`src/rtl/icache_responder_pkg.sv`:
```
// Shared types and geometry for the direct-mapped instruction cache.
package icache_types;

  localparam int unsigned S_OFFSET       = 5;
  localparam int unsigned S_INDEX        = 3;
  localparam int unsigned S_TAG          = 32 - S_OFFSET - S_INDEX;
  localparam int unsigned NUM_SETS       = 1 << S_INDEX;
  localparam int unsigned WORDS_PER_LINE = (1 << S_OFFSET) / 4;
  localparam int unsigned LINE_W         = 8 << S_OFFSET;

  typedef enum logic {S_IDLE, S_FETCH} icache_state_t;

  typedef logic [255:0]         line_t;
  typedef logic [S_TAG-1:0]     tag_t;
  typedef logic [S_INDEX-1:0]   idx_t;
  typedef logic [S_OFFSET-3:0]  word_sel_t;

  // Word w of a line lives at bits [32w+31:32w].
  function automatic logic [31:0] line_word(input line_t line, input word_sel_t w);
    return line[32*w +: 32];
  endfunction

endpackage

```
`src/rtl/icache_responder_array.sv`:
```
// Valid/tag/data storage: one write port, combinational read by index.
module icache_array #(
  parameter int unsigned IDX_W  = 3,
  parameter int unsigned TAG_W  = 24,
  parameter int unsigned LINE_W = 256
) (
  input  logic              clk,
  input  logic              reset,
  input  logic              load,
  input  logic [IDX_W-1:0]  widx,
  input  logic [TAG_W-1:0]  wtag,
  input  logic [LINE_W-1:0] wline,
  input  logic [IDX_W-1:0]  ridx,
  output logic              rvalid,
  output logic [TAG_W-1:0]  rtag,
  output logic [LINE_W-1:0] rline
);

  localparam int unsigned SETS = 1 << IDX_W;

  logic [SETS-1:0]   valid;
  logic [TAG_W-1:0]  tags  [SETS];
  logic [LINE_W-1:0] lines [SETS];

  // Valid bits clear asynchronously; a refill marks its set valid.
  always_ff @(posedge clk or posedge reset) begin
    if (reset) begin
      valid <= '0;
    end else if (load) begin
      valid[widx] <= 1'b1;
    end
  end

  // Tag and data storage is never reset; valid gates its use.
  always_ff @(posedge clk) begin
    if (load) begin
      tags[widx]  <= wtag;
      lines[widx] <= wline;
    end
  end

  assign rvalid = valid[ridx];
  assign rtag   = tags[ridx];
  assign rline  = lines[ridx];

endmodule

```
`src/rtl/icache_responder.sv`:
```
// Direct-mapped read-only instruction cache: same-cycle hits, single-line refill on miss.
module icache_responder
  import icache_types::*;
(
  input  logic         clk,
  input  logic         reset,
  input  logic         inst_read,
  input  logic [31:0]  inst_addr,
  output logic [31:0]  inst_rdata,
  output logic         inst_resp,
  output logic         pmem_read,
  output logic [31:0]  pmem_address,
  input  logic [255:0] pmem_rdata,
  input  logic         pmem_resp
);

  icache_state_t state, state_next;

  tag_t       req_tag;
  idx_t       req_idx;
  word_sel_t  req_word;
  logic [31:0] miss_addr;

  logic  hit;
  logic  miss_start;
  logic  load;
  logic  arr_valid;
  tag_t  arr_tag;
  line_t arr_line;
  logic  unused_addr_bits;

  assign req_tag          = inst_addr[31 -: S_TAG];
  assign req_idx          = inst_addr[S_OFFSET +: S_INDEX];
  assign req_word         = inst_addr[S_OFFSET-1:2];
  assign unused_addr_bits = ^inst_addr[1:0];

  icache_array #(
    .IDX_W  (S_INDEX),
    .TAG_W  (S_TAG),
    .LINE_W (LINE_W)
  ) u_array (
    .clk    (clk),
    .reset  (reset),
    .load   (load),
    .widx   (miss_addr[S_OFFSET +: S_INDEX]),
    .wtag   (miss_addr[31 -: S_TAG]),
    .wline  (pmem_rdata),
    .ridx   (req_idx),
    .rvalid (arr_valid),
    .rtag   (arr_tag),
    .rline  (arr_line)
  );

  assign hit = inst_read & arr_valid & (arr_tag == req_tag);

  // FSM state register.
  always_ff @(posedge clk or posedge reset) begin
    if (reset) begin
      state <= S_IDLE;
    end else begin
      state <= state_next;
    end
  end

  // Capture the line address of a miss; held stable for the whole fetch.
  always_ff @(posedge clk or posedge reset) begin
    if (reset) begin
      miss_addr <= '0;
    end else if (miss_start) begin
      miss_addr <= {req_tag, req_idx, {S_OFFSET{1'b0}}};
    end
  end

  // Next-state, hit response and memory handshake.
  always_comb begin
    state_next   = state;
    inst_resp    = 1'b0;
    inst_rdata   = '0;
    pmem_read    = 1'b0;
    pmem_address = '0;
    load         = 1'b0;
    miss_start   = 1'b0;
    case (state)
      S_IDLE: begin
        if (hit) begin
          inst_resp  = 1'b1;
          inst_rdata = line_word(arr_line, req_word);
        end else if (inst_read) begin
          miss_start = 1'b1;
          state_next = S_FETCH;
        end
      end
      S_FETCH: begin
        pmem_read    = 1'b1;
        pmem_address = miss_addr;
        if (pmem_resp) begin
          load       = 1'b1;
          state_next = S_IDLE;
        end
      end
      default: state_next = S_IDLE;
    endcase
  end

endmodule

```
`config.mk`:
```
export PLATFORM = ihp-sg13g2
export DESIGN_NAME = icache_responder
export DESIGN_NICKNAME = d
export VERILOG_FILES = /design/src/rtl/icache_responder_pkg.sv /design/src/rtl/icache_responder_array.sv /design/src/rtl/icache_responder.sv
export SDC_FILE = /design/constraint.sdc
export NUM_CORES = 2
export LEC_CHECK = 0
export ABC_AREA = 1
export BUFFER_PORTS_ARGS = -buffer_cell sg13g2_buf_2
export CELL_PAD_IN_SITES_DETAIL_PLACEMENT = 0
export CELL_PAD_IN_SITES_GLOBAL_PLACEMENT = 1
export CORE_UTILIZATION = 50
export DETAILED_ROUTE_END_ITERATION = 10
export HOLD_SLACK_MARGIN = 0.12
export PLACE_DENSITY_LB_ADDON = 0.08
export SLEW_MARGIN = 20
export SYNTH_ARGS = -nofsm -noshare
export SYNTH_HDL_FRONTEND = slang
export SYNTH_SLANG_ARGS = --single-unit
```
`constraint.sdc`:
```
create_clock -name clk -period 2.3 [get_ports clk]
set_input_delay 0.345 -clock clk [delete_from_list [all_inputs] [get_ports clk]]
set_output_delay 0.345 -clock clk [all_outputs]
set_load 0.01 [all_outputs]
```
* Word-level counts from Yosys, hierarchy flattened *
Memories as Yosys holds them, arrays and structs flattened.
Cells that the tools add are included.

cells by class
  bitwise gates (word level) = 4
  eq/ne operators = 1
  shift operators = 1
  reduce and logical (&&, ||, !) cells = 1
  muxes and demuxes = 19
  magnitude comparators = 3

operator list
  cell                                                  count
  indexed part select 256 x 9 -> 32 bit                 1
  two-way mux 32 bit                                    3
  == test 24 bit                                        1
  two-way mux 1 bit                                     13
  < comparator 3 x 4 -> 1 bit (second input constant)   2
  OR 8 bit                                              1
  binary-select mux 1 bit (select 3 bit)                1
  demux 1 bit (select 3 bit)                            1
  >= comparator 3 x 1 -> 1 bit (second input constant)  1
  bitwise AND 1 bit                                     2
  one-hot mux 1 bit (2 select lines)                    1
  logical AND 1 bit                                     1
  NOT 1 bit                                             1

storage, ports and cells
  bits in writable memories = 2240
  memories = 2
  register bits after elaboration = 36
  word-level logic and storage cells = 34
  output and inout port bits = 66

memories
  name           depth  bits a word  read ports  clocked after memory_dff  wr ports  line                          source
  u_array.lines  8      256          1           0                         1         icache_responder_array.sv:23  logic [LINE_W-1:0] lines [SETS];
  u_array.tags   8      24           1           0                         1         icache_responder_array.sv:22  logic [TAG_W-1:0] tags [SETS];

* Logic depth before layout (Yosys ltp) *
  depth in word-level cells = 6
  depth in mapped cells = 21
  mapped depth without buffers = 15

* Cells and area by module *
From an unflattened synthesis, not the netlist that was laid out.

second synthesis, totals
  cell total of the unflattened synthesis = 15327
  area total of the unflattened synthesis = 234585.6 um^2

modules (own cells, without submodules)
  module            area each (um^2)  instances  cells each
  icache_array      226212.1          1          14483
  icache_responder  8373.5            1          844

* Least setup slack after synthesis *
Ideal clock, no wire load.

  kind = input-to-output
  start = in inst_addr[7]
  end = out inst_rdata[11]
  path buffers = 8
  data arrival time = 1.605 ns
  slack = 0.350 ns
  cell stages on the path = 15
  required time = 1.955 ns
  cells stage by stage = buf_8 -> buf_16 -> buf_16 -> buf_8 -> buf_8 -> buf_8 -> buf_8 -> buf_4 -> o21ai_1 -> nand3_1 -> a21oi_1 -> a21oi_1 -> a21o_1 -> o21ai_1 -> nor2b_2

on the way
  cells in the longest elaborated chain, start to end = 6
  elaborated cells on any way between the ends = 10

ends and longest elaborated chain
  element                                                       line                    source
  start: declaration                                            icache_responder.sv:8   input logic [31:0] inst_addr,
  branches (longest 4 deep; another with memory (8 x 256 bit))  -
  two-way mux 32 bit (*)                                        icache_responder.sv:85  if (hit) begin
  two-way mux 32 bit (*)                                        icache_responder.sv:83  case (state)
  end: declaration                                              icache_responder.sv:9   output logic [31:0] inst_rdata,

Mark *: on every way between the ends. The select of a mux whose other input is x is not followed.

* Worst setup path in the final report *
  start = in inst_addr[7]
  end = out inst_rdata[22]

Same word-level chain as after synthesis.

==> results.ini <==
[run_status]
run_status = complete, but fails checks
violations = fanout limit, setup timing

[hold_path]
hp-class = in -> reg
holdPathStages = 3

[route]
dr_wl_metal3_mm = 242
vias_per_cell = 5.88
routedWlPerCell_um = 30.6
drt-metal2-wl_mm = 256
drcViolationCount = 0
drtPass1Iterations = 5
drt-total-wl_mm = 519
initialDrtViolationCount = 5742
routed-via-count = 99800
ant_nets = 0
metal4_length_mm = 20.1

[setup_path]
worstPathMaxFanout = 8
slowest_delay_ns = 0.20
cp-start-kind = input port
crit_type = in -> out
cp.required_ns = 1.96
cp_cell_sequence = buf_8, inv_8, buf_8, buf_1, buf_2, buf_2, a21oi_1, o21ai_1, nand3_1, nand3_1, a21o_1, buf_8, nand3_1, buf_4, o21ai_1, nor2b_2, buf_2
critPathArrivalTime_ns = 2.34
cp_slowest_cell = nand3_1
setup.worst_path.end_class = output pin
worst_r2r_path_depth = 24

[floorplan]
tap_cells = 0
die-area_sq_um = 448000
io_pins = 358
coreArea_sq_um = 400000
die_width_um = 670
rows = 167
start_util = 0.503
die_h_um = 670

[pwr]
ir_worst_vdd_mv = 37.8
power_density_nw_per_um2 = 562
power_leakage_uw = 10.8

[cells_and_area]
regArea_sq_um = 112000
drive_above_1_share = 0.105
utilization = 0.635
nNetsFinal = 17200
area_growth_syn_to_layout_pct = 26.3
fill_cells = 20400
multi_input_area_sq_um = 73100

[clock_tree]
clk-insertion-delay-late_ns = 0.47
clock-root-buffer = buf_16
htreeDepth = 6
cts.sinks = 2276
cts_buffers = 366
clkSlewWorstSetupHoldPaths_ns = 0.02
cts_buffer_depth = 4
cts_tree = built

[timing]
slew_headroom = 0.820
fin_crit_sh = 1.17
setup_viol = 33
rsz0062_at_grt = true
setup_ws_ns = -0.385
skew_ns = 0.0119
slew_viol_final = 0
hold_viol_final = 0
tightestPinTransition_ns = 0.451
drv_fanout = 1
min_period_ns = 2.68
fmax_ghz = 0.372

[yosys]
synth_top_area_share = 0.554
muxShareOfSynthArea = 0.00333
synth-main-ff-cell = dfrbpq_1
synth_compound_area_frac = 0.184
ys_types = 34
yosys.area_share.simple = 0.174
yosys.area.top_type = dfrbpq_1
synth_comb_area_leader = compound AO/OA/AOI/OAI gates
synth_seq_area_share = 0.554
yosysWarningCount = 1
synth_area_per_cell_sq_um = 15.9
syn_inst = 12700
synth_seq_cells = 2276
mappedNetlistArea_sq_um = 201000
synth_area_leaders = dfrbpq_1, o21ai_1, nand2_1
synth_xor_area_frac = 0.000360

[job]
cap_violations = 0

[place]
place_hpwl_mm = 402
gp_congestion = 0.518
post-place-ws_ns = -0.887
io_buffer_count = 350

[global_routing]
grt_pass1_wl_mm = 761
grt.overflow.total = 0
track_usage = 0.144
antenna_found_initial = 5
grt_pass1_vias = 99500
grt_max_degree = 17

-- repair_timing --
| action | 4_1_cts | 5_1_grt |
|---|---|---|
| gates resized for setup | 108 | 37 |
| setup buffers | 77 | 14 |
| pin swaps | 29 | 28 |
| setup endpoints to repair | 33 | 61 |
| hold buffers | 225 | 0 |
| endpoints found under the hold margin | 1469 | 0 |
-- cell families after synthesis --
| group | after synthesis |
|---|---|
| simple gates | 4396 |
| compound gates | 3991 |
| flops | 2276 |
| buf+inv | 1946 |
| mux | 37 |
| xor+xnor | 5 |
| other cells | 2 |
-- placed cells by master, fill, tap and decap left out, types with 228 or more instances in the layout --
cell type,netlist,final
nand3_1,755,755
buf_4,183,228
o21ai_1,2851,2851
inv_1,872,863
tiehi,1,2240
nand2_1,2797,2771
a21oi_1,917,906
dfrbpq_1,2276,2263
buf_16,19,433
buf_1,396,1332
buf_2,371,673
buf_8,103,258
nand2b_1,467,466
-- through the flow --
step	instances	cell area, sq um	TNS, ns	hold WS (ns)	power [uW]
CTS	17000	254000	-23.65	0.121	143000
detailed placement	16300	231000	-21.20	0.279	104000
global route	17000	254000	-20.57	0.136	148000
finish	17000	254000	-10.25	0.259	143000
floorplan	14900	218000	0	0.266	96200
global placement	16300	231000	-19.52	0.275	103000
-- state kept, by name, indices dropped and copies added, names as in the netlist --
register,flops
u_array.lines,2048
u_array.tags,192
miss_addr,27
u_array.valid,8
state,1
-- cell usage after synthesis (35+ instances only) --
| cell | instances |
|---|---|
| o21ai_1 | 2851 |
| inv_1 | 872 |
| nand3_1 | 755 |
| nand3b_1 | 35 |
| buf_2 | 371 |
| buf_8 | 103 |
| a22oi_1 | 63 |
| mux2_1 | 37 |
| a21oi_1 | 917 |
| nor2_1 | 117 |
| nand2_1 | 2797 |
| nand2b_1 | 467 |
| nor3_1 | 72 |
| nand2_2 | 58 |
| a221oi_1 | 111 |
| a21o_1 | 46 |
| dfrbpq_1 | 2276 |
| buf_4 | 183 |
| buf_1 | 396 |
-- worst max-delay path, delay by kind of cell --
family                 cells  cell delay [ns]
buffers and inverters      9             1.08
AOI/OAI and AO/OA          4             0.39
and+or+nand+nor            4             0.53
-- final timing paths --
check | startpoint | end | slack, ns
min reg2reg | u_array.lines[4][132] | u_array.lines[4][132] | 0.28
min | pmem_rdata[221] | u_array.lines[4][221] | 0.26
max reg2reg | u_array.tags[7][22] | miss_addr[20] | 0.16
max | inst_addr[7] | inst_rdata[22] | -0.38
max in group asynchronous | reset | u_array.valid[0] | 1.19
min in group asynchronous | reset | miss_addr[29] | 0.64
-- cell type report --
class	count	area share
Tie cell	2245	0.0641
Antenna cell	1	0.0000214
Multi-Input combinational cell	8429	0.288
Inverter	874	0.0189
Clock buffer	401	0.0715
Timing Repair Buffer	2748	0.119
Sequential cell	2276	0.439
Clock inverter	1	0.0000428
-- power breakdown --
group	internal [uW]	switching (uW)	total, uW
sequential	77300	6130	83400
combinational	9530	11900	21500
clock	25400	12700	38100
-- per-layer routing --
metal   up-vias  global-route usage  share of wire
Metal5        -                   0        0.00010
Metal4       14             0.00479          0.039
Metal3     2685               0.245           0.47
Metal2    46800               0.332           0.49
Metal1    50300                   -              -
Power figures use the tool's default switching activity.
